[src/rtl/if_fetch_queue.sv]
// Instruction-fetch stage: owns the fetch PC, issues in-order imem requests and
// buffers responses in a DEPTH-entry queue that feeds decode. Redirects flush it.
module if_fetch_queue #(
    parameter int              XLEN     = 32,
    parameter int              INST_W   = 32,
    parameter int              DEPTH    = 4,
    parameter logic [XLEN-1:0] RESET_PC = '0
) (
    input  logic              clk,
    input  logic              reset,
    input  logic              branch_taken,
    input  logic [XLEN-1:0]   branch_addr,
    input  logic              jump_valid,
    input  logic [XLEN-1:0]   jump_addr,
    input  logic              stall,
    output logic              imem_req_valid,
    input  logic              imem_req_ready,
    output logic [XLEN-1:0]   imem_addr,
    input  logic              imem_rsp_valid,
    input  logic [INST_W-1:0] imem_rsp_data,
    output logic              id_valid,
    input  logic              id_ready,
    output logic [INST_W-1:0] id_inst,
    output logic [XLEN-1:0]   id_pc,
    output logic [XLEN-1:0]   id_pc4
);

    localparam int              AW      = $clog2(DEPTH);
    localparam int              CW      = AW + 1;
    localparam logic [CW:0]     DEPTH_W = DEPTH[CW:0];

    logic [XLEN-1:0]   pc_q, pc_d;
    logic [AW-1:0]     q_rd_q, q_rd_d, q_wr_q, q_wr_d;
    logic [AW-1:0]     a_rd_q, a_rd_d, a_wr_q, a_wr_d;
    logic [CW-1:0]     q_cnt_q, q_cnt_d;
    logic [CW-1:0]     out_q, out_d;
    logic [CW-1:0]     drop_q, drop_d;

    logic [INST_W-1:0] q_inst_q [DEPTH];
    logic [XLEN-1:0]   q_pc_q   [DEPTH];
    logic [XLEN-1:0]   a_pc_q   [DEPTH];

    logic              redirect;
    logic [XLEN-1:0]   target;
    logic              req_fire;
    logic              rsp_drop;
    logic              rsp_push;
    logic              deq;
    logic [XLEN-1:0]   head_pc;

    assign redirect = jump_valid | branch_taken;
    assign target   = jump_valid ? jump_addr : branch_addr;

    // Outstanding requests reserve queue space, so a live response always has a slot.
    assign imem_req_valid = !reset && !redirect &&
                            (({1'b0, q_cnt_q} + {1'b0, out_q}) < DEPTH_W);
    assign imem_addr      = pc_q;
    assign req_fire       = imem_req_valid & imem_req_ready;

    assign rsp_drop = imem_rsp_valid && (drop_q != '0);
    assign rsp_push = imem_rsp_valid && (drop_q == '0) && !redirect;
    assign deq      = id_valid & id_ready & ~stall;

    assign id_valid = (q_cnt_q != '0);
    assign head_pc  = q_pc_q[q_rd_q];
    assign id_inst  = id_valid ? q_inst_q[q_rd_q] : '0;
    assign id_pc    = id_valid ? head_pc : '0;
    assign id_pc4   = id_valid ? head_pc + XLEN'(4) : '0;

    always_comb begin
        pc_d    = pc_q;
        q_rd_d  = q_rd_q;
        q_wr_d  = q_wr_q;
        a_rd_d  = a_rd_q;
        a_wr_d  = a_wr_q;
        q_cnt_d = q_cnt_q;
        drop_d  = drop_q;
        out_d   = out_q + CW'(req_fire) - CW'(imem_rsp_valid);

        if (redirect) begin
            // Everything still in flight after this cycle belongs to the old path.
            pc_d    = target;
            q_rd_d  = '0;
            q_wr_d  = '0;
            a_rd_d  = '0;
            a_wr_d  = '0;
            q_cnt_d = '0;
            drop_d  = out_q - CW'(imem_rsp_valid);
        end else begin
            if (req_fire) begin
                pc_d   = pc_q + XLEN'(4);
                a_wr_d = a_wr_q + AW'(1);
            end
            if (rsp_drop) begin
                drop_d = drop_q - CW'(1);
            end
            if (rsp_push) begin
                q_wr_d = q_wr_q + AW'(1);
                a_rd_d = a_rd_q + AW'(1);
            end
            if (deq) begin
                q_rd_d = q_rd_q + AW'(1);
            end
            q_cnt_d = q_cnt_q + CW'(rsp_push) - CW'(deq);
        end
    end

    always_ff @(posedge clk or posedge reset) begin
        if (reset) begin
            pc_q    <= RESET_PC;
            q_rd_q  <= '0;
            q_wr_q  <= '0;
            a_rd_q  <= '0;
            a_wr_q  <= '0;
            q_cnt_q <= '0;
            out_q   <= '0;
            drop_q  <= '0;
        end else begin
            pc_q    <= pc_d;
            q_rd_q  <= q_rd_d;
            q_wr_q  <= q_wr_d;
            a_rd_q  <= a_rd_d;
            a_wr_q  <= a_wr_d;
            q_cnt_q <= q_cnt_d;
            out_q   <= out_d;
            drop_q  <= drop_d;
        end
    end

    // Storage needs no reset: occupancy counters gate every read.
    always_ff @(posedge clk) begin
        if (req_fire) begin
            a_pc_q[a_wr_q] <= pc_q;
        end
        if (rsp_push) begin
            q_inst_q[q_wr_q] <= imem_rsp_data;
            q_pc_q[q_wr_q]   <= a_pc_q[a_rd_q];
        end
    end

    assert property (@(posedge clk) disable iff (reset)
        !(imem_rsp_valid && (drop_q == '0) && ({1'b0, q_cnt_q} == DEPTH_W)));

endmodule

[config.mk]
export PLATFORM = ihp-sg13g2
export DESIGN_NAME = if_fetch_queue
export DESIGN_NICKNAME = d
export VERILOG_FILES = /design/src/rtl/if_fetch_queue.sv
export SDC_FILE = /design/constraint.sdc
export NUM_CORES = 1
export LEC_CHECK = 0
export BUFFER_PORTS_ARGS = -buffer_cell sg13g2_buf_2
export CAP_MARGIN = 20
export CORE_MARGIN = 20
export CORE_UTILIZATION = 60
export DETAILED_ROUTE_END_ITERATION = 8
export HOLD_SLACK_MARGIN = 0.15
export PLACE_DENSITY_LB_ADDON = 0.3
export SLEW_MARGIN = 20
export SYNTH_ARGS = -nofsm -noshare
export SYNTH_HDL_FRONTEND = slang
export SYNTH_SLANG_ARGS = --single-unit
[constraint.sdc]
create_clock -name clk -period 3.1 [get_ports clk]
set_input_delay 0.155 -clock clk [delete_from_list [all_inputs] [get_ports clk]]
set_output_delay 0.155 -clock clk [all_outputs]
set_load 0.02 [all_outputs]
==> results of run 1 <==
==> critical path: stages, from the launching register on <==
cell and delay (ns):
dfrbpq_1 0.26, buf_2 0.23, buf_1 0.34, mux4_1 0.33
nand4_1 0.24, nor4_2 0.41, nand4_1 0.22, xor2_1 0.14
nor2_2 0.06, buf_2 0.11
==> layout make-up <==
cell class,count,area (um^2),share of cell area (%)
flip-flops and latches,433,21200,45.3
clock buffers,66,2800,5.97
clock inverters,1,5.44,0.0116
repair buffers,464,4560,9.74
inverters,52,283,0.604
tie cells,384,2790,5.95
multi-input cells,952,15200,32.4
==> metal layers <==
| metal | global-route usage [%] | vias up | wire length [um] |
|---|---|---|---|
| Metal1 | - | 7258 | - |
| Metal2 | 25.8 | 6467 | 37400 |
| Metal3 | 17.3 | 283 | 32200 |
| Metal4 | 0.176 | 0 | 1530 |
| Metal5 | 0 | - | 0 |
==> Yosys cell counts (3+ instances only) <==
cell type    n
nand3_1     25
and2_1      76
nand2_1     52
o21ai_1     58
nor2_1      61
buf_1       91
nor2b_1      6
nand3b_1     6
mux4_1      96
inv_1       52
xnor2_1     19
nand2b_1    12
nor4_2       4
buf_4        6
buf_8        9
and4_1       3
nor3_1      23
or2_1        6
a21oi_1     13
xor2_1      29
mux2_1     375
buf_16       5
buf_2       66
dfrbpq_1   433
nand4_1     22
a22oi_1     37
and3_1       8
a21o_1      11
==> path summary, 6_finish.rpt <==
check | startpoint | end | slack (ns) | cells past startpoint
setup / recovery | q_rd_q[0] | id_pc4[22] | 0.28 | 9
hold / removal | jump_valid | q_cnt_q[1] | 0.18 | 3
setup reg to reg | imem_addr[4] | imem_addr[22] | 0.68 | 8
hold reg to reg | a_pc_q[2][11] | a_pc_q[2][11] | 0.28 | 2
max in group asynchronous | reset | imem_addr[6] | 1.78 | 6
min in group asynchronous | reset | q_cnt_q[2] | 0.58 | 3
==> cells by family after synthesis <==
group,Yosys count,synth area share [%]
mux,471,27.2
flops,433,55.1
simple gates,312,7.33
buf+inv,229,5.38
compound gates,121,3.16
xor+xnor,48,1.81
other cells,1,0.0189
==> sequential cells by signal (all words and copies together) (netlist names) <==
name / cells
q_wr_q: 2
q_pc_q: 128
drop_q: 3
a_wr_q: 2
q_inst_q: 128
imem_addr: 32
q_rd_q: 2
q_cnt_q: 3
a_pc_q: 128
out_q: 3
a_rd_q: 2
==> layout by cell type, fill, tap and decap left out, types with 13 or more instances in the layout <==
| master | Yosys | final |
|---|---|---|
| dfrbpq_1 | 433 | 433 |
| tiehi | 1 | 384 |
| mux2_1 | 375 | 375 |
| buf_2 | 66 | 246 |
| buf_1 | 91 | 137 |
| mux4_1 | 96 | 96 |
| dlygate4sd3_1 | 0 | 79 |
| and2_1 | 76 | 76 |
| nor2_1 | 61 | 61 |
| o21ai_1 | 58 | 58 |
| buf_16 | 5 | 57 |
| inv_1 | 52 | 53 |
| nand2_1 | 52 | 52 |
| a22oi_1 | 37 | 37 |
| xor2_1 | 29 | 29 |
| nand3_1 | 25 | 25 |
| nor3_1 | 23 | 23 |
| nand4_1 | 22 | 22 |
| xnor2_1 | 19 | 19 |
| a21oi_1 | 13 | 13 |
==> power breakdown <==
part           total (W)  internal, W  switching (W)
registers        0.00888      0.00856       0.000320
clock network    0.00443      0.00287        0.00156
logic            0.00204      0.00112       0.000919
total             0.0154       0.0125        0.00280
==> stage by stage <==
stage / total power [W] / hold slack [ns] / std cells / utilization [%] / worst slack, ns
6_report: 0.0154 / 0.181 / 2352 / 74.2 / 0.279
3_5_place_dp: 0.0109 / 0.280 / 2203 / 67.7 / 0.592
3_3_place_gp: 0.0108 / 0.273 / 2203 / 67.7 / 0.728
4_1_cts: 0.0154 / 0.150 / 2349 / 74.2 / 0.225
2_1_floorplan: 0.0104 / 0.254 / 1998 / - / 1.33
5_1_grt: 0.0158 / 0.160 / 2352 / 74.2 / 0.0995
==> what timing repair did <==
| action | in CTS | in global routing |
|---|---|---|
| hold buffers | 79 | 0 |
| setup buffers | 0 | 3 |
| hold endpoints to repair | 160 | 0 |
| setup endpoints to repair | 0 | 1 |
==> flow_metrics.tcl, run 1 <==
set metrics [dict create \
    grt.total_usage_pct 10.6 \
    max_slew.worst_pin.slew_ns 0.794 \
    startpoint_type "flip-flop" \
    nets 2455 \
    worstPathArrival_ns 2.67 \
    fin_skew_ns 0.0119 \
    place_area_um2 42700 \
    grt_pass1_wl_um 109000 \
    cts_num_sinks 433 \
    maxCapViolCount 0 \
    fillers 2406 \
    vias 14008 \
    synth_top_area_share_pct 55.1 \
    antenna_cells 0 \
    drt-pass1-iter-count 5 \
    worstPathMaxFanout 8 \
    drt-initial-drc-count 739 \
    synth_ff_type "dfrbpq_1" \
    rows 66 \
    core_area_um2 63100 \
    port_buffers 233 \
    criticalPathCategory "reg -> out" \
    min_period_over_period_pct 91.0 \
    cts_tree "done" \
    root_buffer "buf_8" \
    avgViaCountPerCell 5.96 \
    setup_tns_ns 0 \
    leakage_nw 1380 \
    fin_crit_ns 2.82 \
    syn-cell-area_um2 38500 \
    fmax_mhz 354 \
    wl_per_cell_um 30.3 \
    tapCellCount 0 \
    pwr_density_cell_nw_per_um2 328 \
    wirelength_um 71200 \
    ir_drop_mv 4.96 \
    cp-end-kind "output pin" \
    ys_seq_area_share_pct 55.1 \
    cts.clk_slew.worst_paths_ns 0.03 \
    avgSynthCellArea_um2 23.8 \
    grt_max_degree 9 \
    first_global_vias 14904 \
    fin_area_um2 46800 \
    relSlewSlack_pct 68.3 \
    io-pin-count 234 \
    yosys_warnings 1 \
    slew_viol_final 0 \
    run_status "finished clean" \
    numCtsBuffers 64 \
    setup_viol 0 \
    yosysTopAreaCell "dfrbpq_1" \
    start_util_pct 61.0 \
    ys_types 36 \
    synth.ff_latch_count 433 \
    yosys-top-cells-area "dfrbpq_1, mux2_1, mux4_1, and2_1, buf_1" \
    drtAntennaViolNets 0 \
    die_height_um 293 \
    ctsResizeCount 0 \
    antenna_found_initial 0 \
    die-area_um2 86000 \
    synth_cells 1615 \
    rsz0062_at_grt "false" \
    clockBufferDepth 3 \
    gp_congestion 0.588 \
    globalRouteOverflowTotal 0 \
    drc 0 \
    die_w_um 293 \
    htree_levels 3 \
    cp.required_ns 2.94 \
    clock_latency_ns 0.34 \
    drv_fanout 0 \
    hpwl_um 54100 \
    drive_gt1_share_pct 13.6 \
    syn_to_final_growth_pct 21.7 \
    hold_path_class "in -> reg" \
    hold_viol_final 0 \
]
Power figures use the tool's default switching activity.
==> inputs of run 2 (changes only) <==
--- a/config.mk
+++ b/config.mk
@@ -9,6 +9,7 @@
 export CAP_MARGIN = 20
 export CORE_MARGIN = 20
 export CORE_UTILIZATION = 60
+export CTS_BUF_LIST = sg13g2_buf_2 sg13g2_buf_4 sg13g2_buf_8
 export DETAILED_ROUTE_END_ITERATION = 8
 export HOLD_SLACK_MARGIN = 0.15
 export PLACE_DENSITY_LB_ADDON = 0.3
==> run 2 against run 1 <==
  * Combinational power hardly changed
  * Sequential cell count unchanged
  * Die area did not move
  * First-iteration DRC count decreased by 15%
  * Register-to-register slack improved by 0.04 ns
  * Worst setup slack lost 0.031 ns
  * Utilization is 2.3 points lower
  * Clock skew decreased by 0.00051 ns
  * Sequential power about the same
  * Critical path type unchanged
  * Highest routed layer unchanged
==> flow_metrics.tcl, run 2 (synthesis gave the netlist of run 1 again) <==
set metrics [dict create \
    run_status "finished clean" \
    maxCapViolCount 0 \
    r2r_cells 7 \
    root_buffer "buf_8" \
    layout_common_cells "dfrbpq_1, tiehi, mux2_1, buf_2, buf_1" \
    fin_skew_ns 0.0113 \
    min_period_over_period_pct 92.0 \
    critPathMaxStageDelay_ns 0.45 \
    die_height_um 293 \
    tapCellCount 0 \
    grt_max_degree 9 \
    multi_input_area_um2 15200 \
    crit_cells 9 \
    grt.total_usage_pct 10.4 \
    io-pin-count 234 \
    seqCellArea_um2 21200 \
    slew_viol_final 0 \
    cp-end-kind "output pin" \
    layout.cells.non_filler 2338 \
    wl_metal2_um 36300 \
    cts.clk_slew.worst_paths_ns 0.03 \
    ctsResizeCount 0 \
    fin_area_um2 45400 \
    antenna_cells 0 \
    drt-initial-drc-count 629 \
    cp_top_family "simple AND/OR/NAND/NOR gates" \
    drv_fanout 0 \
    drtAntennaViolNets 0 \
    port_buffers 233 \
    p_switching_w 0.00256 \
    leakage_nw 1420 \
    grt_pass1_wl_um 107000 \
    rows 66 \
    reg2reg_from "imem_addr[4]" \
    cp.required_ns 2.94 \
    fin_crit_ns 2.85 \
    wl_per_cell_um 29.8 \
    top_layer "Metal4" \
    relSlewSlack_pct 68.0 \
    wirelength_um 69700 \
    drive_gt1_share_pct 13.7 \
    max_slew.worst_pin.slew_ns 0.803 \
    final_common_cell "dfrbpq_1" \
    cts_hold_buf 68 \
    rr_endpoint "imem_addr[11]" \
    swShare_pct 18.6 \
    worstPathArrival_ns 2.70 \
    holdWs_ns 0.200 \
    hpwl_um 54100 \
    clockBufferDepth 3 \
    drc 0 \
    start_util_pct 61.0 \
    vias 13929 \
    hold_viol_final 0 \
    avgViaCountPerCell 5.96 \
    combPwrFrac_pct 14.7 \
    seqPwrFrac_pct 64.4 \
    clkPwrFrac_pct 20.9 \
    setup_tns_ns 0 \
    nets 2441 \
    p_int_w 0.0112 \
    reg2reg_slack_ns 0.72 \
    antenna_found_initial 0 \
    dp.cells 2203 \
    gp_congestion 0.588 \
    hold_path_class "in -> async" \
    drt-pass1-iter-count 5 \
    numCtsBuffers 64 \
    core_area_um2 63100 \
    die_w_um 293 \
    first_global_vias 14721 \
    reg_top3 "a_pc_q (128), q_inst_q (128), q_pc_q (128)" \
    critPathSlowestCell "nor4_2" \
    cts_tree "done" \
    metal3_length_um 31900 \
    dr_wl_metal4_um 1460 \
    die-area_um2 86000 \
    fillers 2542 \
    rsz0062_at_grt "false" \
    cts_setup_buffers 0 \
    place_area_um2 42700 \
    ir_drop_mv 3.34 \
    pwr_density_cell_nw_per_um2 304 \
    fmax_mhz 351 \
    critPathBufInv 3 \
    criticalPathCategory "reg -> out" \
    cts_num_sinks 433 \
    syn_to_final_growth_pct 17.9 \
    worstPathMaxFanout 8 \
    setup_viol 0 \
    startpoint_type "flip-flop" \
    htree_levels 3 \
    fin_total_pwr_w 0.0138 \
    globalRouteOverflowTotal 0 \
    clock_latency_ns 0.30 \
    path_cells "buf_1 -> buf_1 -> mux4_1 -> nand4_1 -> nor4_2 -> nand4_1 -> or3_1 -> a21oi_1 -> buf_2" \
]
[run 2: cell types whose count changed in the layout (fill, tap and decap cells not counted)]
| cell | change |
|---|---|
| buf_1 | -2 |
| buf_16 | -57 |
| buf_8 | +55 |
| dlygate4sd3_1 | -11 |
| inv_8 | +1 |
[run 2: per-stage QoR]
| stage | util [%] | worst slack (ns) |
|---|---|---|
| final | 71.9 | 0.248 |
| after CTS | 71.9 | 0.246 |
| after floorplan | - | 1.33 |
| after global placement | 67.7 | 0.728 |
| after global routing | 71.9 | 0.00615 |
| after detailed placement | 67.7 | 0.592 |
[run 2: worst reg2reg max path, delay by kind of cell, from the launching register on]
kind / cells / stage delay (ns)
simple gates: 5 / 1.43
buf+inv: 1 / 0.41
flops: 1 / 0.30
compound gates: 1 / 0.12
[run 2: worst max path at each step]
stage | from | end | slack, ns
floorplan | q_rd_q[0] | id_pc4[0] | 1.33
CTS | q_rd_q[1] | id_pc4[31] | 0.25
detailed placement | q_rd_q[1] | id_pc4[31] | 0.59
global route | q_rd_q[1] | id_pc4[31] | 0.006
global placement | q_rd_q[1] | id_pc4[31] | 0.73
finish | q_rd_q[1] | id_pc4[31] | 0.25
[run 2: final cells by class]
cell class | count | share of cell area [%]
Sequential cell | 433 | 46.7
Multi-Input combinational cell | 952 | 33.5
Timing Repair Buffer | 450 | 9.58
Tie cell | 384 | 6.14
Clock buffer | 65 | 3.38
Inverter | 52 | 0.624
Clock inverter | 2 | 0.0520
[run 2: metal layers]
| layer | vias up | track usage (%) |
|---|---|---|
| Metal5 | - | 0 |
| Metal4 | 0 | 0.125 |
| Metal3 | 284 | 17.2 |
| Metal2 | 6417 | 25.2 |
| Metal1 | 7228 | - |
[run 2: power groups by stage]
stage	registers [W]	logic [W]	clock network, W
floorplan	0.00880	0.00160	0
global placement	0.00892	0.00189	0
detailed placement	0.00895	0.00194	0
CTS	0.00887	0.00202	0.00290
global route	0.00892	0.00219	0.00309
finish	0.00886	0.00202	0.00288
